The PDK used here is ASAP7 with modified .lib files: the timing, capacitance and power values were changed, while the .lef, .gds and wire RC files are unchanged. All results below are for the modified .lib, and differ from what the original PDK gives.

[src/rtl/rtc_time_editor.sv]
// User-side hh:mm:ss editor: snapshot live BCD time, step fields, commit via req/ack.
// Optional inactivity timeout enabled by defining RTC_EDITOR_TIMEOUT_EN.
module rtc_time_editor #(
  parameter logic [7:0]  SEC_MAX   = 8'h59,
  parameter logic [7:0]  MIN_MAX   = 8'h59,
  parameter logic [7:0]  HOUR_MAX  = 8'h23,
  parameter int unsigned TIMEOUT_S = 30
) (
  input  logic       clk,
  input  logic       reset,
  input  logic       edit_req,
  input  logic       btn_up,
  input  logic       btn_down,
  input  logic       btn_left,
  input  logic       btn_right,
  input  logic       btn_ok,
  input  logic       btn_cancel,
  input  logic       tick_1hz,
  input  logic [7:0] cur_sec,
  input  logic [7:0] cur_min,
  input  logic [7:0] cur_hour,
  output logic [7:0] ed_sec,
  output logic [7:0] ed_min,
  output logic [7:0] ed_hour,
  output logic [1:0] field_sel,
  output logic       editing,
  output logic       wr_req,
  input  logic       wr_ack
);

  localparam int unsigned BCD_W = 8;
  localparam int unsigned SEL_W = 2;

  typedef enum logic [1:0] {
    ST_IDLE  = 2'd0,
    ST_EDIT  = 2'd1,
    ST_WRITE = 2'd2
  } state_e;

  state_e           state_q, state_d;
  logic [BCD_W-1:0] sec_q, sec_d;
  logic [BCD_W-1:0] min_q, min_d;
  logic [BCD_W-1:0] hour_q, hour_d;
  logic [SEL_W-1:0] sel_q, sel_d;
  logic             editing_q, editing_d;
  logic             wr_req_q, wr_req_d;

  logic             adj_up, adj_dn, mv_right, mv_left, any_btn;
  logic [SEL_W-1:0] sel_eff;

  // Out-of-range or non-BCD snapshot fields load zero
  function automatic logic [BCD_W-1:0] bcd_sanitise(input logic [BCD_W-1:0] v,
                                                    input logic [BCD_W-1:0] lim);
    if ((v[7:4] > 4'h9) || (v[3:0] > 4'h9) || (v > lim)) return 8'h00;
    return v;
  endfunction

  function automatic logic [BCD_W-1:0] bcd_inc(input logic [BCD_W-1:0] v,
                                               input logic [BCD_W-1:0] lim);
    if (v == lim)          return 8'h00;
    if (v[3:0] == 4'h9)    return {v[7:4] + 4'h1, 4'h0};
    return {v[7:4], v[3:0] + 4'h1};
  endfunction

  function automatic logic [BCD_W-1:0] bcd_dec(input logic [BCD_W-1:0] v,
                                               input logic [BCD_W-1:0] lim);
    if (v == 8'h00)        return lim;
    if (v[3:0] == 4'h0)    return {v[7:4] - 4'h1, 4'h9};
    return {v[7:4], v[3:0] - 4'h1};
  endfunction

  function automatic logic [BCD_W-1:0] bcd_adjust(input logic [BCD_W-1:0] v,
                                                  input logic [BCD_W-1:0] lim,
                                                  input logic up, input logic dn);
    if (up) return bcd_inc(v, lim);
    if (dn) return bcd_dec(v, lim);
    return v;
  endfunction

  assign adj_up   = btn_up & ~btn_down;
  assign adj_dn   = btn_down & ~btn_up;
  assign mv_right = btn_right & ~btn_left;
  assign mv_left  = btn_left & ~btn_right;
  assign any_btn  = |{btn_up, btn_down, btn_left, btn_right, btn_ok, btn_cancel};
  // An illegal selection of 3 behaves as seconds when moving
  assign sel_eff  = (sel_q == 2'd3) ? 2'd0 : sel_q;

`ifdef RTC_EDITOR_TIMEOUT_EN
  localparam int unsigned TMO_W = (TIMEOUT_S < 2) ? 1 : $clog2(TIMEOUT_S + 1);
  logic [TMO_W-1:0] tmo_q, tmo_d;
  logic             tmo_fire;

  assign tmo_fire = (state_q == ST_EDIT) && !any_btn && tick_1hz &&
                    (tmo_q == TMO_W'(TIMEOUT_S - 1));
`else
  logic unused_cfg;
  assign unused_cfg = tick_1hz | (TIMEOUT_S == 32'd0);
`endif

  // Next-state and datapath
  always_comb begin
    state_d = state_q;
    sec_d   = sec_q;
    min_d   = min_q;
    hour_d  = hour_q;
    sel_d   = sel_q;
`ifdef RTC_EDITOR_TIMEOUT_EN
    tmo_d   = tmo_q;
`endif
    unique case (state_q)
      ST_IDLE: begin
        if (edit_req) begin
          state_d = ST_EDIT;
          sec_d   = bcd_sanitise(cur_sec, SEC_MAX);
          min_d   = bcd_sanitise(cur_min, MIN_MAX);
          hour_d  = bcd_sanitise(cur_hour, HOUR_MAX);
          sel_d   = 2'd0;
`ifdef RTC_EDITOR_TIMEOUT_EN
          tmo_d   = '0;
`endif
        end
      end
      ST_EDIT: begin
        if (btn_cancel) begin
          state_d = ST_IDLE;
        end else if (btn_ok) begin
          state_d = ST_WRITE;
        end else begin
          case (sel_q)
            2'd0:    sec_d  = bcd_adjust(sec_q, SEC_MAX, adj_up, adj_dn);
            2'd1:    min_d  = bcd_adjust(min_q, MIN_MAX, adj_up, adj_dn);
            2'd2:    hour_d = bcd_adjust(hour_q, HOUR_MAX, adj_up, adj_dn);
            default: ;
          endcase
          if (mv_right)     sel_d = (sel_eff == 2'd2) ? 2'd0 : sel_eff + 2'd1;
          else if (mv_left) sel_d = (sel_eff == 2'd0) ? 2'd2 : sel_eff - 2'd1;
        end
`ifdef RTC_EDITOR_TIMEOUT_EN
        if (any_btn) begin
          tmo_d = '0;
        end else if (tick_1hz) begin
          tmo_d = tmo_fire ? '0 : tmo_q + TMO_W'(1);
        end
        if (tmo_fire) state_d = ST_IDLE;
`endif
      end
      ST_WRITE: begin
        if (wr_ack) state_d = ST_IDLE;
      end
      default: state_d = ST_IDLE;
    endcase
    editing_d = (state_d != ST_IDLE);
    wr_req_d  = (state_d == ST_WRITE);
  end

  always_ff @(posedge clk) begin
    if (reset) begin
      state_q   <= ST_IDLE;
      sec_q     <= 8'h00;
      min_q     <= 8'h00;
      hour_q    <= 8'h00;
      sel_q     <= 2'd0;
      editing_q <= 1'b0;
      wr_req_q  <= 1'b0;
`ifdef RTC_EDITOR_TIMEOUT_EN
      tmo_q     <= '0;
`endif
    end else begin
      state_q   <= state_d;
      sec_q     <= sec_d;
      min_q     <= min_d;
      hour_q    <= hour_d;
      sel_q     <= sel_d;
      editing_q <= editing_d;
      wr_req_q  <= wr_req_d;
`ifdef RTC_EDITOR_TIMEOUT_EN
      tmo_q     <= tmo_d;
`endif
    end
  end

  assign ed_sec    = sec_q;
  assign ed_min    = min_q;
  assign ed_hour   = hour_q;
  assign field_sel = sel_q;
  assign editing   = editing_q;
  assign wr_req    = wr_req_q;

endmodule
[config.mk]
export PLATFORM = asap7
export DESIGN_NAME = rtc_time_editor
export DESIGN_NICKNAME = d
export VERILOG_FILES = /design/src/rtl/rtc_time_editor.sv
export SDC_FILE = /design/constraint.sdc
export NUM_CORES = 1
export LEC_CHECK = 0
export BUFFER_PORTS_ARGS = -buffer_cell BUFx2_ASAP7_75t_R
export CAP_MARGIN = 25
export CORE_MARGIN = 0.75
export CORE_UTILIZATION = 55
export CORNER = TC
export DETAILED_ROUTE_END_ITERATION = 10
export PLACE_DENSITY_LB_ADDON = 0.1
export SYNTH_ARGS = -nofsm -noshare
export SYNTH_HDL_FRONTEND = slang
export SYNTH_SLANG_ARGS = --single-unit
export TC_NLDM_LIB_FILES = /design/modified/asap7sc7p5t_AO_RVT_TT_nldm_211120.lib /design/modified/asap7sc7p5t_INVBUF_RVT_TT_nldm_220122.lib /design/modified/asap7sc7p5t_OA_RVT_TT_nldm_211120.lib /design/modified/asap7sc7p5t_SIMPLE_RVT_TT_nldm_211120.lib /design/modified/asap7sc7p5t_SEQ_RVT_TT_nldm_220123.lib
[constraint.sdc]
# times in ps, capacitances in fF
create_clock -name clk -period 480 [get_ports clk]
set_clock_uncertainty 5 [all_clocks]
set_input_delay 24 -clock clk [delete_from_list [all_inputs] [get_ports clk]]
set_output_delay 24 -clock clk [all_outputs]
set_load 2 [all_outputs]
[asap7_excerpts/config.mk]
# From asap7/config.mk (excerpt)
# A value set with ?= is a default, which the design's own settings replace.
export DONT_USE_CELLS          = *x1p*_ASAP7* *xp*_ASAP7*
export DONT_USE_CELLS          += SDF* ICG*
export IO_PLACER_H             ?= M4
export IO_PLACER_V             ?= M5
export MIN_ROUTING_LAYER       ?= M2
export MIN_CLK_ROUTING_LAYER   ?= M4
export MAX_ROUTING_LAYER       ?= M7
[asap7_excerpts/tech.lef]
# From asap7/lef/asap7_tech_1x_201209.lef (excerpt)
LAYER M1
  TYPE ROUTING ;
  DIRECTION VERTICAL ;
  PITCH 0.036 ;
  WIDTH 0.018 ;
END M1
LAYER M2
  TYPE ROUTING ;
  DIRECTION HORIZONTAL ;
  WIDTH 0.018 ;
  PITCH 0.045 0.036 ;
END M2
LAYER M3
  TYPE ROUTING ;
  DIRECTION VERTICAL ;
  PITCH 0.036 ;
  WIDTH 0.018 ;
END M3
LAYER M4
  TYPE ROUTING ;
  DIRECTION HORIZONTAL ;
  PITCH 0.048 ;
  WIDTH 0.024 ;
END M4
LAYER M5
  TYPE ROUTING ;
  DIRECTION VERTICAL ;
  PITCH 0.048 ;
  WIDTH 0.024 ;
END M5
LAYER M6
  TYPE ROUTING ;
  DIRECTION HORIZONTAL ;
  PITCH 0.064 ;
  WIDTH 0.032 ;
END M6
LAYER M7
  TYPE ROUTING ;
  DIRECTION VERTICAL ;
  PITCH 0.064 ;
  WIDTH 0.032 ;
  TYPE ROUTING ;
  DIRECTION VERTICAL ;
END M7
# From asap7/lef/asap7sc7p5t_28_R_1x_220121a.lef (excerpt)
SITE asap7sc7p5t
  CLASS CORE ;
  SIZE 0.054 BY 0.270 ;
END asap7sc7p5t
[asap7_excerpts/setRC.tcl]
# From asap7/setRC.tcl (excerpt)
# kohm/um and fF/um, for estimates until the routed wires are extracted.
set_layer_rc -layer M2 -resistance 4.62311E-02 -capacitance 1.84542E-01
set_layer_rc -layer M3 -resistance 3.63251E-02 -capacitance 1.53955E-01
set_layer_rc -layer M4 -resistance 2.03083E-02 -capacitance 1.89434E-01
set_layer_rc -layer M5 -resistance 1.93005E-02 -capacitance 1.71593E-01
set_layer_rc -layer M6 -resistance 1.18619E-02 -capacitance 1.76146E-01
set_layer_rc -layer M7 -resistance 1.25311E-02 -capacitance 1.47030E-01
set_wire_rc -signal -resistance 3.23151E-02 -capacitance 1.73323E-01
set_wire_rc -clock -resistance 5.13971E-02 -capacitance 1.44549E-01
[asap7_excerpts/modified/cells.lib]
/* modified .lib (not the original values) */
/* An excerpt, not the whole library; the values are the modified ones that the flow read. It holds,
   for a selection of cell families, the type with the most instances after synthesis (run 1). Some
   cells of the worst setup path after synthesis (run 1) are included. Some of that path's arcs have
   their delay table, with only the index points near the path's slews and loads. Where several
   tables fit an arc's edges, the slowest sets its delay; tables that set no delay on this path are
   left out. Further tables are examples, with their first few index points only. Units and nominal
   conditions, the same in each file, are given once. Everything else is left out. */
/* /design/modified/asap7sc7p5t_AO_RVT_TT_nldm_211120.lib (modified) */
library (asap7sc7p5t_AO_RVT_TT_nldm_211120) {
  delay_model : table_lookup;
  capacitive_load_unit (1,ff);
  leakage_power_unit : "1pW";
  time_unit : "1ps";
  voltage_unit : "1V";
  nom_voltage : 0.7;
  lu_table_template (delay_template_7x7_x1) {
    variable_1 : input_net_transition;
    variable_2 : total_output_net_capacitance;
  }
  power_lut_template (power_template_7x7_x1) {
    variable_1 : input_transition_time;
    variable_2 : total_output_net_capacitance;
  }
  cell (AO21x1_ASAP7_75t_R) {
    area : 0.08748;
    leakage_power () {
      value : 110.413;
    }
    pin (Y) {
      direction : output;
      function : "(A1 * A2) + (B)";
      timing () {
        related_pin : "A1";
        timing_sense : positive_unate;
        timing_type : combinational;
        cell_rise (delay_template_7x7_x1) {
          index_1 ("5, 10");
          index_2 ("0.72, 1.44");
          values ( \
            "14.3042, 17.1118", \
            "15.2547, 18.0609" \
          );
        }
      }
      internal_power () {
        related_pin : "B";
        when : "(!A1 * !A2)";
        rise_power (power_template_7x7_x1) {
          index_1 ("5, 10");
          index_2 ("0.72, 1.44, 2.88");
          values ( \
            "0.0717611, 0.0746395, 0.0769959", \
            "0.0688075, 0.0715233, 0.0739664" \
          );
        }
      }
    }
    pin (A1) {
      direction : input;
      capacitance : 0.594947;
    }
    pin (A2) {
      direction : input;
      capacitance : 0.609921;
    }
    pin (B) {
      direction : input;
      capacitance : 0.610689;
    }
  }
}
/* /design/modified/asap7sc7p5t_INVBUF_RVT_TT_nldm_220122.lib (modified) */
library (asap7sc7p5t_INVBUF_RVT_TT_nldm_211120) {
  lu_table_template (delay_template_7x7_x1) {
    variable_1 : input_net_transition;
    variable_2 : total_output_net_capacitance;
  }
  cell (BUFx2_ASAP7_75t_R) {
    area : 0.0729;
    leakage_power () {
      value : 114.598;
    }
    pin (Y) {
      direction : output;
      function : "A";
      timing () {
        related_pin : "A";
        timing_sense : positive_unate;
        timing_type : combinational;
        cell_rise (delay_template_7x7_x1) {
          index_1 ("5, 10");
          index_2 ("1.44, 2.88, 5.76");
          values ( \
            "14.7396, 17.6254, 22.8257", \
            "16.2869, 19.112, 24.4076" \
          );
        }
      }
    }
    pin (A) {
      direction : input;
      capacitance : 0.560993;
    }
  }
  cell (INVx1_ASAP7_75t_R) {
    area : 0.04374;
    leakage_power () {
      value : 31.2069;
    }
    pin (Y) {
      direction : output;
      function : "!A";
    }
    pin (A) {
      direction : input;
      capacitance : 0.706718;
    }
  }
  cell (INVx6_ASAP7_75t_R) {
    area : 0.11664;
    pin (Y) {
      direction : output;
      function : "!A";
      timing () {
        related_pin : "A";
        timing_sense : negative_unate;
        timing_type : combinational;
        cell_fall (delay_template_7x7_x1) {
          index_1 ("40, 80");
          index_2 ("5.76, 11.52");
          values ( \
            "18.86, 26.0887", \
            "24.7285, 34.7763" \
          );
        }
      }
    }
    pin (A) {
      direction : input;
      capacitance : 3.96998;
    }
  }
}
/* /design/modified/asap7sc7p5t_OA_RVT_TT_nldm_211120.lib (modified) */
library (asap7sc7p5t_OA_RVT_TT_nldm_211120) {
  lu_table_template (delay_template_7x7_x1) {
    variable_1 : input_net_transition;
    variable_2 : total_output_net_capacitance;
  }
  cell (OA211x2_ASAP7_75t_R) {
    area : 0.11664;
    leakage_power () {
      value : 110.912;
    }
    pin (Y) {
      direction : output;
      function : "(A1 * B * C) + (A2 * B * C)";
      timing () {
        related_pin : "B";
        timing_sense : positive_unate;
        timing_type : combinational;
        when : "(A1 * !A2 * C)";
        cell_rise (delay_template_7x7_x1) {
          index_1 ("20, 40");
          index_2 ("1.44, 2.88, 5.76");
          values ( \
            "25.3577, 28.7939, 34.5338", \
            "29.2784, 32.6513, 38.4239" \
          );
        }
      }
    }
    pin (A1) {
      direction : input;
      capacitance : 0.566187;
    }
    pin (A2) {
      direction : input;
      capacitance : 0.599613;
    }
    pin (B) {
      direction : input;
      capacitance : 0.456822;
    }
    pin (C) {
      direction : input;
      capacitance : 0.469167;
    }
  }
}
/* /design/modified/asap7sc7p5t_SIMPLE_RVT_TT_nldm_211120.lib (modified) */
library (asap7sc7p5t_SIMPLE_RVT_TT_nldm_211120) {
  lu_table_template (delay_template_7x7_x1) {
    variable_1 : input_net_transition;
    variable_2 : total_output_net_capacitance;
  }
  power_lut_template (power_template_7x7_x1) {
    variable_1 : input_transition_time;
    variable_2 : total_output_net_capacitance;
  }
  cell (AND3x1_ASAP7_75t_R) {
    area : 0.08748;
    leakage_power () {
      value : 77.5852;
    }
    pin (Y) {
      direction : output;
      function : "(A * B * C)";
      timing () {
        related_pin : "A";
        timing_sense : positive_unate;
        timing_type : combinational;
        cell_rise (delay_template_7x7_x1) {
          index_1 ("5, 10, 20");
          index_2 ("0.72, 1.44");
          values ( \
            "22.5603, 26.4562", \
            "23.895, 27.8396", \
            "26.8471, 30.6782" \
          );
        }
      }
    }
    pin (A) {
      direction : input;
      capacitance : 0.725399;
    }
    pin (B) {
      direction : input;
      capacitance : 0.680208;
    }
    pin (C) {
      direction : input;
      capacitance : 0.679317;
    }
  }
  cell (NAND2x1_ASAP7_75t_R) {
    area : 0.08748;
    leakage_power () {
      value : 100.359;
    }
    pin (Y) {
      direction : output;
      function : "(!A) + (!B)";
      timing () {
        related_pin : "B";
        timing_sense : negative_unate;
        timing_type : combinational;
        cell_rise (delay_template_7x7_x1) {
          index_1 ("20, 40");
          index_2 ("0.72, 1.44, 2.88");
          values ( \
            "19.031, 23.9953, 32.3916", \
            "25.4195, 32.1926, 42.7373" \
          );
        }
      }
      internal_power () {
        related_pin : "B";
        rise_power (power_template_7x7_x1) {
          index_1 ("5, 10, 20");
          index_2 ("0.72, 1.44");
          values ( \
            "0.170628, 0.177415", \
            "0.163915, 0.169233", \
            "0.157274, 0.161321" \
          );
        }
      }
    }
    pin (A) {
      direction : input;
      capacitance : 1.38626;
    }
    pin (B) {
      direction : input;
      capacitance : 1.38646;
    }
  }
  cell (NOR2x1_ASAP7_75t_R) {
    area : 0.08748;
    leakage_power () {
      value : 58.2646;
    }
    pin (Y) {
      direction : output;
      function : "(!A * !B)";
      timing () {
        related_pin : "A";
        timing_sense : negative_unate;
        timing_type : combinational;
        cell_rise (delay_template_7x7_x1) {
          index_1 ("5, 10, 20");
          index_2 ("0.72, 1.44, 2.88");
          values ( \
            "11.4902, 14.9637, 21.8065", \
            "13.3517, 16.8526, 23.731", \
            "16.3073, 20.2029, 27.1182" \
          );
        }
      }
    }
    pin (A) {
      direction : input;
      capacitance : 1.46199;
    }
    pin (B) {
      direction : input;
      capacitance : 1.48508;
    }
  }
  cell (OR3x1_ASAP7_75t_R) {
    area : 0.08748;
    leakage_power () {
      value : 73.102;
    }
    pin (Y) {
      direction : output;
      function : "(A) + (B) + (C)";
      timing () {
        related_pin : "C";
        timing_sense : positive_unate;
        timing_type : combinational;
        cell_fall (delay_template_7x7_x1) {
          index_1 ("20, 40");
          index_2 ("1.44, 2.88, 5.76");
          values ( \
            "50.3937, 58.9859, 73.9151", \
            "55.7925, 64.4441, 79.3312" \
          );
        }
      }
    }
    pin (A) {
      direction : input;
      capacitance : 0.680235;
    }
    pin (B) {
      direction : input;
      capacitance : 0.636021;
    }
    pin (C) {
      direction : input;
      capacitance : 0.63635;
    }
  }
  cell (OR4x1_ASAP7_75t_R) {
    area : 0.10206;
    pin (Y) {
      direction : output;
      function : "(A) + (B) + (C) + (D)";
      timing () {
        related_pin : "D";
        timing_sense : positive_unate;
        timing_type : combinational;
        cell_fall (delay_template_7x7_x1) {
          index_1 ("10, 20, 40, 80");
          index_2 ("0.72, 1.44");
          values ( \
            "54.6427, 60.5271", \
            "57.346, 63.2607", \
            "62.2937, 68.1912", \
            "69.3944, 75.4761" \
          );
        }
      }
    }
    pin (A) {
      direction : input;
      capacitance : 0.685601;
    }
    pin (B) {
      direction : input;
      capacitance : 0.634633;
    }
    pin (C) {
      direction : input;
      capacitance : 0.629944;
    }
    pin (D) {
      direction : input;
      capacitance : 0.652317;
    }
  }
  cell (OR4x2_ASAP7_75t_R) {
    area : 0.11664;
    pin (Y) {
      direction : output;
      function : "(A) + (B) + (C) + (D)";
      timing () {
        related_pin : "C";
        timing_sense : positive_unate;
        timing_type : combinational;
        cell_fall (delay_template_7x7_x1) {
          index_1 ("20, 40");
          index_2 ("2.88, 5.76");
          values ( \
            "76.1942, 86.9549", \
            "81.7785, 92.5136" \
          );
        }
      }
    }
    pin (A) {
      direction : input;
      capacitance : 0.68339;
    }
    pin (B) {
      direction : input;
      capacitance : 0.634314;
    }
    pin (C) {
      direction : input;
      capacitance : 0.630573;
    }
    pin (D) {
      direction : input;
      capacitance : 0.650599;
    }
  }
  cell (XNOR2x2_ASAP7_75t_R) {
    area : 0.16038;
    leakage_power () {
      value : 146.653;
    }
    pin (Y) {
      direction : output;
      function : "(A * B) + (!A * !B)";
      timing () {
        related_pin : "A";
        timing_sense : positive_unate;
        timing_type : combinational;
        when : "B";
        cell_rise (delay_template_7x7_x1) {
          index_1 ("5, 10, 20");
          index_2 ("1.44, 2.88, 5.76");
          values ( \
            "19.6628, 22.9812, 28.6799", \
            "20.6995, 24.0175, 29.7173", \
            "22.7182, 26.0251, 31.7038" \
          );
        }
      }
    }
    pin (A) {
      direction : input;
      capacitance : 0.953202;
    }
    pin (B) {
      direction : input;
      capacitance : 0.921541;
    }
  }
}
/* /design/modified/asap7sc7p5t_SEQ_RVT_TT_nldm_220123.lib (modified) */
library (asap7sc7p5t_SEQ_RVT_TT_nldm_220123) {
  lu_table_template (delay_template_7x7) {
    variable_1 : input_net_transition;
    variable_2 : total_output_net_capacitance;
  }
  power_lut_template (passive_power_template_7x1) {
    variable_1 : input_transition_time;
  }
  cell (DFFHQNx1_ASAP7_75t_R) {
    area : 0.2916;
    leakage_power () {
      value : 174.6;
    }
    pin (QN) {
      direction : output;
      function : "IQN";
      timing () {
        related_pin : "CLK";
        timing_sense : non_unate;
        timing_type : rising_edge;
        cell_rise (delay_template_7x7) {
          index_1 ("5, 10");
          index_2 ("5.76, 11.52");
          values ( \
            "59.862, 79.2425", \
            "61.2816, 80.6621" \
          );
        }
      }
    }
    pin (CLK) {
      direction : input;
      capacitance : 0.460494;
      internal_power () {
        when : "(!D * !QN)";
        fall_power (passive_power_template_7x1) {
          index_1 ("5, 10, 20");
          values ( \
            "0.298395, 0.296611, 0.293543" \
          );
        }
      }
    }
    pin (D) {
      direction : input;
      capacitance : 0.542057;
    }
    ff (IQN,IQNN) {
      clocked_on : "CLK";
      next_state : "!D";
    }
  }
}
The following results are with the modified .lib, not the original.
-- Use of the excerpt's cells after synthesis (run 1)
- cells by type (cell type ; number ; area (um^2)):
    AO21x1 ; 36 ; 3.149
    INVx1 ; 36 ; 1.575
    NAND2x1 ; 31 ; 2.712
    DFFHQNx1 ; 29 ; 8.456
    BUFx2 ; 29 ; 2.114
    AND3x1 ; 24 ; 2.100
    OR3x1 ; 17 ; 1.487
    OA211x2 ; 15 ; 1.750
    OR4x1 ; 9 ; 0.919
    NOR2x1 ; 9 ; 0.787
    XNOR2x2 ; 6 ; 0.962
    INVx6 ; 1 ; 0.117
    OR4x2 ; 1 ; 0.117
    types not in the excerpt (22) ; 110 ; 13.355
    total ; 353 ; 39.599

-- Slew, load and delay along the worst setup path after synthesis (run 1)
OpenSTA, ideal clock, no wires.
- path type: reg-to-reg
- clock arrival at the launching flip-flop: 0.0 ps
- arcs (cell type ; arc ; edge in and out ; slew at the input (ps) ; load (fF) ; arc delay (ps) ; arrival at the output (ps)):
    DFFHQNx1 ; CLK to QN ; rise to rise ; 0.0 ; 8.03 ; 66.1 ; 66.1
    INVx6 ; A to Y ; rise to fall ; 65.3 ; 3.83 ; 19.5 ; 85.6
    OR4x2 ; C to Y ; fall to fall ; 22.5 ; 3.96 ; 81.0 ; 166.6
    OR3x1 ; C to Y ; fall to fall ; 38.3 ; 2.78 ; 63.4 ; 230.0
    OR4x1 ; D to Y ; fall to fall ; 37.3 ; 1.39 ; 67.1 ; 297.1
    NAND2x1 ; B to Y ; fall to rise ; 27.6 ; 0.46 ; 19.4 ; 316.5
    OA211x2 ; B to Y ; rise to rise ; 26.5 ; 0.54 ; 24.5 ; 341.0
- arrival: 341.0 ps
- data required time: 460.2 ps
- path slack: 119.3 ps

The following results are with the modified .lib, not the original.
==> out/qor.csv, run 1 <==
stage,metric,value,unit
run_status,status,completed,
sta,final hold violation count,0,
clocking,H-Tree Depth,2,
drt,DRC Markers,0,
clocking,CTS clock-pin slew for the worst setup and hold paths,24,ps
floorplanning,initial core utilization,0.558,
final_layout,nets,427,
place,I/O Buffers,61,
final_layout,Syn-to-layout area delta,11.9,%
sta,Max transition margin,0.636,
sta,final setup vio count,0,
drt,WL final,840,um
pwr,Leak,30.4,nW
worst_setup_path,CP Launch Point,ed_hour[2],
sta,max-slew violation count,0,
sta,RSZ-0062 raised after global routing,no,
clocking,clock root buffer,BUFx2,
clocking,number of clock sinks,29,
pwr,Tot Pwr,181,uW
worst_setup_path,"Cell Chain, Critical Path",INVx6 -> OR4x2 -> OR3x1 -> OR4x1 -> NAND2x1 -> OA211x2,
drt,Initial DRC Count,66,
final_layout,post-route cell area,44.3,um2
sta,Max Fclk,2.66,GHz
floorplanning,std cell rows,31,
worst_setup_path,peak fanout along the critical path,6,
drt,Detail Route M4 WL,98,um
final_layout,Layout fillers,439,
place,Inst Count DP,447,
synthesis,largest cells by area after synthesis,"DFFHQNx1 21%, AO21x1 8.0%, NAND2x1 6.8%",
worst_setup_path,Max stage delay on crit path,84,ps
flow_run,Max Cap Viol,0,
worst_setup_path,CP max stage cell,OR4x2,
worst_setup_path,nature of the critical path startpoint,flip-flop,
global_routing,largest net degree at the start of global routing,24,
worst_setup_path,Crit. End Element,flip-flop,
synthesis,synthesis-stage register bit count,29,
sta,Min Hold Slack,1.76,ps
final_layout,Antenna diodes,0,
global_routing,first-pass GRT wire length,1350,um
worst_setup_path,WP data arrival,407,ps
clocking,PostCTS Resize Cnt,0,
worst_setup_path,critical path class,flip-flop to flip-flop,
final_layout,Post-Layout Cell Count,454,
place,Detailed Place HPWL,625,um
synthesis,ys async rst share,0,
synthesis,post-synth top area cell,DFFHQNx1,
synthesis,Mapped Area,39.6,um2
final_layout,share of layout cells above drive strength 1,0.347,
synthesis,Syn Inst Count,353,
floorplanning,Die Wd,9.99,um
floorplanning,core area,71.0,um2
synthesis,Post-Syn Nets,388,
global_routing,total grt overflow,0,
clocking,Clock Latency Late Sink,43,ps
sta,Tightest Pin Transition,116,ps
min_path,min-delay src,cur_sec[3],
synthesis,Yosys top cell area share,0.214,
drt,DR WL/cell,1.85,um
min_path,HP Class,input pin to flip-flop,
sta,Tcrit/Tclk final,0.784,
floorplanning,Die Y,9.99,um
drt,routed wl M3,395,um
drt,M2 WL,317,um
clocking,hold_buf cts,0,
worst_setup_path,Required @ worst endpoint,511,ps
final_layout,most frequent cells in the layout,"67 x BUFx2, 36 x INVx1, 36 x AO21x1",
floorplanning,Die ar.,99.7,um2
synthesis,"Seq/Total Area, Yosys",0.214,
place,Placement Cell Area,43.7,um2
floorplanning,I/O pins,63,
global_routing,total track usage,0.104,
pwr,Max VDD drop,0.957,mV
clocking,CTS tree,done,
synthesis,Avg Inst Size Synth,0.112,um2
final_layout,"most common cell after layout, fill and taps aside",BUFx2,
pwr,power per cell area,4090,mW/mm2
synthesis,"Distinct cells, synth",35,
synthesis,Synth Flop Type,DFFHQNx1,
sta,sum of negative setup slack,0,ps
clocking,CTS Buffer Depth,2,
sta,"Min Clock Period, post-route",376,ps
drt,routed vias,3395,
worst_setup_path,Worst R2R Start,ed_hour[2],
clocking,post-CTS setup buffer count,0,
drt,TritonRoute pass-1 iters,4,
drt,post-route ant nets,0,
synthesis,yosys warns,1,
place,GPL Wtd Cong,0.586,
clocking,number of buffers created by CTS,5,
drt,Vias/cell,7.48,
global_routing,number of global-route vias before repair,3142,
## report_power, final
part | switching (mW) | leakage (nW) | total (mW) | internal [mW]
clock | 0.0245 | 0.544 | 0.0426 | 0.0180
combinational | 0.0505 | 24.9 | 0.0830 | 0.0325
sequential | 0.0143 | 4.91 | 0.0554 | 0.0411
total | 0.0893 | 30.4 | 0.181 | 0.0917
## layer usage
metal,global-route usage,vias to the layer above,part of all wire
M5,0.0292,0,0.035
M1,-,1347,-
M3,0.199,244,0.47
M4,0.0284,47,0.12
M2,0.247,1757,0.38
M6,0,0,0
M7,0,-,0
## logic make-up after synthesis
logic type                Yosys count  share of synthesized area
AOI/OAI and AO/OA                 117                      0.342
and+or+nand+nor                   126                      0.296
buffers and inverters              71                      0.109
DFF                                29                      0.214
xor gates and xnor gates           10                     0.0405
## path summary, 6_finish.rpt
check | to | slack [ps] | depth (start not counted)
max | ed_hour[7] | 104 | 6
min | ed_sec[3] | 2 | 3
max reg2reg | ed_hour[7] | 104 | 6
min reg2reg | ed_min[3] | 59 | 1
## per-stage QoR
stage | utilization | worst slack, ps
6_report | 0.624 | 104
5_1_grt | 0.624 | 96.8
4_1_cts | 0.624 | 106
3_5_place_dp | 0.616 | 104
3_3_place_gp | 0.616 | 105
2_1_floorplan | - | 119
## synthesized netlist by cell type, types with 2 or more instances
| cell type | n |
|---|---|
| AO221x1 | 11 |
| XNOR2x2 | 6 |
| OR3x1 | 17 |
| OA22x2 | 2 |
| AOI211x1 | 7 |
| DFFHQNx1 | 29 |
| AND2x2 | 12 |
| NAND2x1 | 31 |
| XOR2x2 | 4 |
| BUFx3 | 3 |
| AOI221x1 | 2 |
| AND3x1 | 24 |
| BUFx2 | 29 |
| AO32x1 | 10 |
| OA211x2 | 15 |
| AOI21x1 | 6 |
| OR2x2 | 6 |
| AO21x1 | 36 |
| AND4x1 | 10 |
| INVx1 | 36 |
| NOR2x1 | 9 |
| NAND3x1 | 4 |
| OA21x2 | 14 |
| OR4x1 | 9 |
| OAI21x1 | 11 |
## registers in the layout, summed over array words and instances, names as in the netlist
| signal | cells |
|---|---|
| state_q | 1 |
| wr_req | 1 |
| ed_min | 8 |
| ed_hour | 8 |
| ed_sec | 8 |
| editing | 1 |
| field_sel | 2 |
## area by class of cell
type	instances	area (um2)	share of cell area
clock buffers	7	0.612	0.0138
well taps	62	1.81	0.0408
multi-input cells	253	26.8	0.606
flip-flops and latches	29	8.46	0.191
repair buffers	65	4.80	0.108
inverters	38	1.78	0.0402
## worst max-delay path: cells and delay by family (launching register included)
kind	cells	cell delay (ps)
AO/OA/AOI/OAI	1	25
buffers and inverters	1	19
flip-flops	1	75
AND/OR/NAND/NOR	4	243
Note: power is estimated with default switching activity, not from simulation.
==> run 2: changes to the inputs <==
Clock period 480 ps to 360 ps, I/O delays scaled along.
The following results are with the modified .lib, not the original.
==> run 2 against run 1 <==
Compared with the run above: clock power increased by 55%; die area stayed put; non-clock buffer count grew 23; first-iteration DRC count is 1.5% higher; power increased by 43%; highest routed layer unchanged; final cell count grew 5.3%; global-route usage grew 0.63 points; final area is 4.8% higher.
==> out/qor.csv, run 2 (same netlist as run 1, synthesis figures left out) <==
stage,metric,value,unit,change
sta,Tightest Pin Transition,79.2,ps,-37.2 ps
floorplanning,initial core utilization,0.558,,unchanged
final_layout,Antenna diodes,0,,unchanged
clocking,CTS Buffer Depth,2,,unchanged
worst_setup_path,nature of the critical path startpoint,flip-flop,,
drt,post-route ant nets,0,,unchanged
sta,Tcrit/Tclk final,0.927,,+0.143
global_routing,largest net degree at the start of global routing,21,,-13%
clocking,number of clock sinks,29,,unchanged
sta,RSZ-0062 raised after global routing,no,,
clocking,PostCTS Resize Cnt,0,,unchanged
clocking,CTS tree,done,,
final_layout,nets,450,,+5.4%
pwr,Max VDD drop,1.64,mV,+71%
floorplanning,Die Y,9.99,um,unchanged
place,GPL Wtd Cong,0.587,,+0.15%
final_layout,post-layout util,0.654,,+0.0300
final_layout,post-route cell area,46.4,um2,+4.8%
sta,final setup vio count,0,,unchanged
sta,max-slew violation count,0,,unchanged
clocking,Clock Latency Late Sink,44,ps,+2 ps
drt,TritonRoute pass-1 iters,3,,-1
global_routing,first-pass GRT wire length,1430,um,+5.4%
global_routing,number of global-route vias before repair,3199,,+1.8%
sta,sum of negative setup slack,0,ps,unchanged
global_routing,total track usage,0.110,,+0.00633
worst_setup_path,peak fanout along the critical path,4,,-2
final_layout,"most common cell after layout, fill and taps aside",BUFx2,,
worst_setup_path,Worst R2R Start,ed_hour[2],,
floorplanning,I/O pins,63,,unchanged
floorplanning,Die Wd,9.99,um,unchanged
sta,Max transition margin,0.752,,+0.116
min_path,min-delay src,cur_min[4],,
clocking,clock root buffer,BUFx2,,
sta,"Min Clock Period, post-route",334,ps,-42.6 ps
worst_setup_path,WP data arrival,364,ps,-43 ps
min_path,HP Class,input pin to flip-flop,,
final_layout,Layout fillers,430,,-2.1%
sta,final hold violation count,0,,unchanged
final_layout,share of layout cells above drive strength 1,0.387,,+0.0401
floorplanning,std cell rows,31,,unchanged
worst_setup_path,CP Launch Point,ed_hour[2],,
worst_setup_path,Crit. End Element,flip-flop,,
clocking,CTS clock-pin slew for the worst setup and hold paths,27,ps,+3 ps
pwr,power per cell area,5590,mW/mm2,+37%
pwr,Leak,33.2,nW,+9.3%
floorplanning,Die ar.,99.7,um2,unchanged
final_layout,most frequent cells in the layout,"70 x BUFx2, 36 x INVx1, 36 x AO21x1",,
drt,DR WL/cell,1.85,um,about the same
clocking,H-Tree Depth,2,,unchanged
global_routing,total grt overflow,0,,unchanged
drt,Vias/cell,7.37,,-1.4%
worst_setup_path,critical path class,flip-flop to flip-flop,,
place,I/O Buffers,61,,unchanged
sta,Max Fclk,3.00,GHz,+13%
drt,WL final,884,um,+5.2%
floorplanning,core area,71.0,um2,unchanged
flow_run,Max Cap Viol,0,,unchanged
worst_setup_path,Required @ worst endpoint,390,ps,-120 ps
run_status,status,completed,,
clocking,number of buffers created by CTS,5,,unchanged
place,Detailed Place HPWL,668,um,+6.9%
drt,routed vias,3524,,+3.8%
drt,DRC Markers,0,,unchanged
drt,Initial DRC Count,67,,+1.5%
place,Placement Cell Area,45.4,um2,+3.8%
place,DP Worst Slack,27.4,ps,-76.4 ps
final_layout,Syn-to-layout area delta,17.2,%,
sta,final setup margin,26.1,ps,-77.4 ps
## run 2: timing repair
action | CTS | global route
hold buffers | 3 | 1
endpoints found under the hold margin | 5 | 1
setup buffers | 0 | 0
## run 2: worst paths after layout
check                                  end  slack, ps  cells past startpoint
worst max-delay path            ed_hour[7]         26                      6
worst min-delay path             ed_min[4]          3                      3
worst max register to register  ed_hour[7]         26                      6
worst min register to register   ed_min[3]         59                      1
## run 2: metrics by stage
step / instances / power (mW) / hold WS (ps)
2_1_floorplan: 353 / 0.169 / 24.0
3_3_place_gp: 466 / 0.193 / 43.3
3_5_place_dp: 466 / 0.194 / 42.2
4_1_cts: 477 / 0.260 / 0.827
5_1_grt: 478 / 0.271 / 0.399
6_report: 478 / 0.260 / 3.24
## run 2: layout make-up
cell class              instances  area, um2  share of cell area
clock buffers                   7      0.714              0.0154
clock inverters                 1     0.0583             0.00126
inverters                      38       1.78              0.0383
multi-input cells             253       26.8               0.578
flip-flops and latches         29       8.47               0.182
well taps                      62       1.81              0.0389
repair buffers                 88       6.75               0.145
## run 2: worst max-delay path, cell delays in order (launching register included)
cell and delay (ps):
DFFHQNx2 59, INVx6 14, OR4x2 69, OR3x1 63, OR4x1 69, NAND2x1 20, OA211x2 25
## run 2: metal layers
layer	up-vias	GRT usage	wire length (um)
M1	1394	-	-
M2	1879	0.252	334
M3	213	0.222	444
M4	38	0.0280	78
M5	0	0.0296	27
M6	0	0	0
M7	-	0	0
## run 2: report_power, final
| group | internal [mW] | switching (mW) |
|---|---|---|
| logic | 0.0500 | 0.0787 |
| clock network | 0.0305 | 0.0353 |
| registers | 0.0548 | 0.0103 |
| total | 0.135 | 0.124 |
==> run 3: changes to the inputs <==
Settings changed: RECOVER_POWER set to 50.
The following results are with the modified .lib, not the original.
==> run 3 against run 2 <==
Compared with the run above: critical path type unchanged; non-clock buffer count stayed put; maximum frequency is 0.80% lower; final cell count stayed put; critical path depth stayed put; worst setup slack worse by 2.7 ps; sequential share of layout area is 0.086 points higher.
==> out/qor.csv, run 3 (same netlist as run 1, synthesis figures left out) <==
stage,metric,value,unit,change
drt,DRC Markers,0,,unchanged
clocking,CTS Buffer Depth,2,,unchanged
sta,final hold violation count,0,,unchanged
run_status,status,completed,,
worst_setup_path,Max stage delay on crit path,73,ps,+4 ps
pwr,Leak,32.6,nW,-1.7%
place,Placement Cell Area,45.4,um2,unchanged
global_routing,first-pass GRT wire length,1430,um,unchanged
drt,post-route ant nets,0,,unchanged
worst_setup_path,nature of the critical path startpoint,flip-flop,,
clocking,post-CTS setup buffer count,0,,unchanged
drt,DR WL/cell,1.85,um,-0.23%
worst_setup_path,"Cell Chain, Critical Path",INVx1 -> OR4x2 -> OR3x1 -> OR4x1 -> NAND2x1 -> OA211x2,,
place,GPL Wtd Cong,0.587,,unchanged
floorplanning,std cell rows,31,,unchanged
sta,RSZ-0062 raised after global routing,no,,
worst_setup_path,CP max stage cell,OR4x2,,
pwr,Max VDD drop,1.64,mV,-0.26%
drt,Detail Route M4 WL,85,um,+9.0%
clocking,Clock Latency Late Sink,44,ps,about the same
clocking,H-Tree Depth,2,,unchanged
sta,"Min Clock Period, post-route",337,ps,+2.70 ps
final_layout,nets,450,,unchanged
global_routing,number of global-route vias before repair,3199,,unchanged
floorplanning,I/O pins,63,,unchanged
final_layout,most frequent cells in the layout,"80 x BUFx2, 37 x INVx1, 36 x AO21x1",,
min_path,HP Class,input pin to flip-flop,,
final_layout,Layout fillers,434,,+0.93%
worst_setup_path,Crit. End Element,flip-flop,,
worst_setup_path,critical path class,flip-flop to flip-flop,,
drt,Vias/cell,7.41,,+0.51%
sta,sum of negative setup slack,0,ps,unchanged
clocking,CTS tree,done,,
floorplanning,Die ar.,99.7,um2,unchanged
flow_run,Max Cap Viol,0,,unchanged
worst_setup_path,peak fanout along the critical path,4,,unchanged
drt,routed vias,3542,,+0.51%
place,I/O Buffers,61,,unchanged
final_layout,share of layout cells above drive strength 1,0.385,,-0.00240
clocking,clock root buffer,BUFx2,,
global_routing,total grt overflow,0,,unchanged
floorplanning,initial core utilization,0.558,,unchanged
drt,routed wl M3,442,um,-0.45%
worst_setup_path,Required @ worst endpoint,390,ps,about the same
floorplanning,Die Wd,9.99,um,unchanged
sta,Max Fclk,2.97,GHz,-0.80%
drt,M2 WL,325,um,-2.7%
final_layout,Antenna diodes,0,,unchanged
sta,Tcrit/Tclk final,0.935,,+0.00749
final_layout,Syn-to-layout area delta,16.7,%,
final_layout,post-route cell area,46.2,um2,-0.47%
floorplanning,core area,71.0,um2,unchanged
final_layout,post-layout util,0.651,,-0.00308
clocking,number of clock sinks,29,,unchanged
global_routing,total track usage,0.110,,unchanged
global_routing,largest net degree at the start of global routing,21,,unchanged
drt,WL final,882,um,-0.23%
drt,Initial DRC Count,76,,+13%
worst_setup_path,WP data arrival,367,ps,+3 ps
place,Detailed Place HPWL,668,um,unchanged
sta,Tightest Pin Transition,79.1,ps,-0.0783 ps
clocking,CTS clock-pin slew for the worst setup and hold paths,27,ps,about the same
floorplanning,Die Y,9.99,um,unchanged
final_layout,"most common cell after layout, fill and taps aside",BUFx2,,
sta,max-slew violation count,0,,unchanged
sta,Max transition margin,0.753,,about the same
sta,final setup vio count,0,,unchanged
pwr,Tot Pwr,258,uW,-0.79%
clocking,number of buffers created by CTS,5,,unchanged
pwr,power per cell area,5580,mW/mm2,-0.32%
drt,TritonRoute pass-1 iters,4,,+1
==> run 3: cell count changes in the layout (fill, tap and decap cells not counted) <==
| cell | change |
|---|---|
| BUFx2 | +10 |
| BUFx3 | -10 |
| INVx1 | +1 |
| INVx6 | -1 |
==> run 3: critical path: cells and delay by family (launching register included) <==
family | cells | cell delay (ps)
buffers and inverters | 1 | 22
AOI/OAI and AO/OA | 1 | 25
DFF | 1 | 50
and+or+nand+nor | 4 | 225
==> run 3: final cells by class <==
type	count	area [um2]	share of cell area
Clock buffer	7	0.714	0.0155
Clock inverter	1	0.0583	0.00126
Inverter	38	1.71	0.0369
Multi-Input combinational cell	253	26.8	0.581
Sequential cell	29	8.47	0.183
Tap cell	62	1.81	0.0391
Timing Repair Buffer	88	6.60	0.143
==> run 3: what timing repair did <==
item | in CTS | in global routing
endpoints found under the hold margin | 5 | 1
gates resized for setup | 0 | 0
hold buffers | 3 | 1
==> run 3: through the flow <==
step / hold slack [ps] / worst slack [ps] / std cells
final: 3.40 / 23.4 / 478
after detailed placement: 42.2 / 27.4 / 466
after CTS: 0.827 / 28.1 / 477
after global placement: 43.3 / 29.3 / 466
after global routing: 0.399 / 14.2 / 478
after floorplan: 24.0 / 9.98 / 353
==> run 3: path summary, 6_finish.rpt <==
check               endpoint  startpoint  slack (ps)  depth (start not counted)
setup / recovery  ed_hour[7]  ed_hour[2]          23                          6
hold reg to reg    ed_min[3]   ed_min[3]          59                          1
setup reg to reg  ed_hour[7]  ed_hour[2]          23                          6
hold / removal     ed_min[4]  cur_min[4]           3                          3
==> run 3: per-layer routing <==
metal  GRT usage  share of wire
M7             0              0
M6             0              0
M5        0.0296          0.032
M4        0.0280          0.096
M3         0.222           0.50
M2         0.252           0.37
==> run 3: power by group <==
part           switching, mW  leakage [nW]  total [mW]  internal [mW]
clock network         0.0351         0.719      0.0657         0.0305
logic                 0.0787          27.0       0.127         0.0487
registers            0.00969          4.95      0.0645         0.0548
total                  0.124          32.6       0.258          0.134
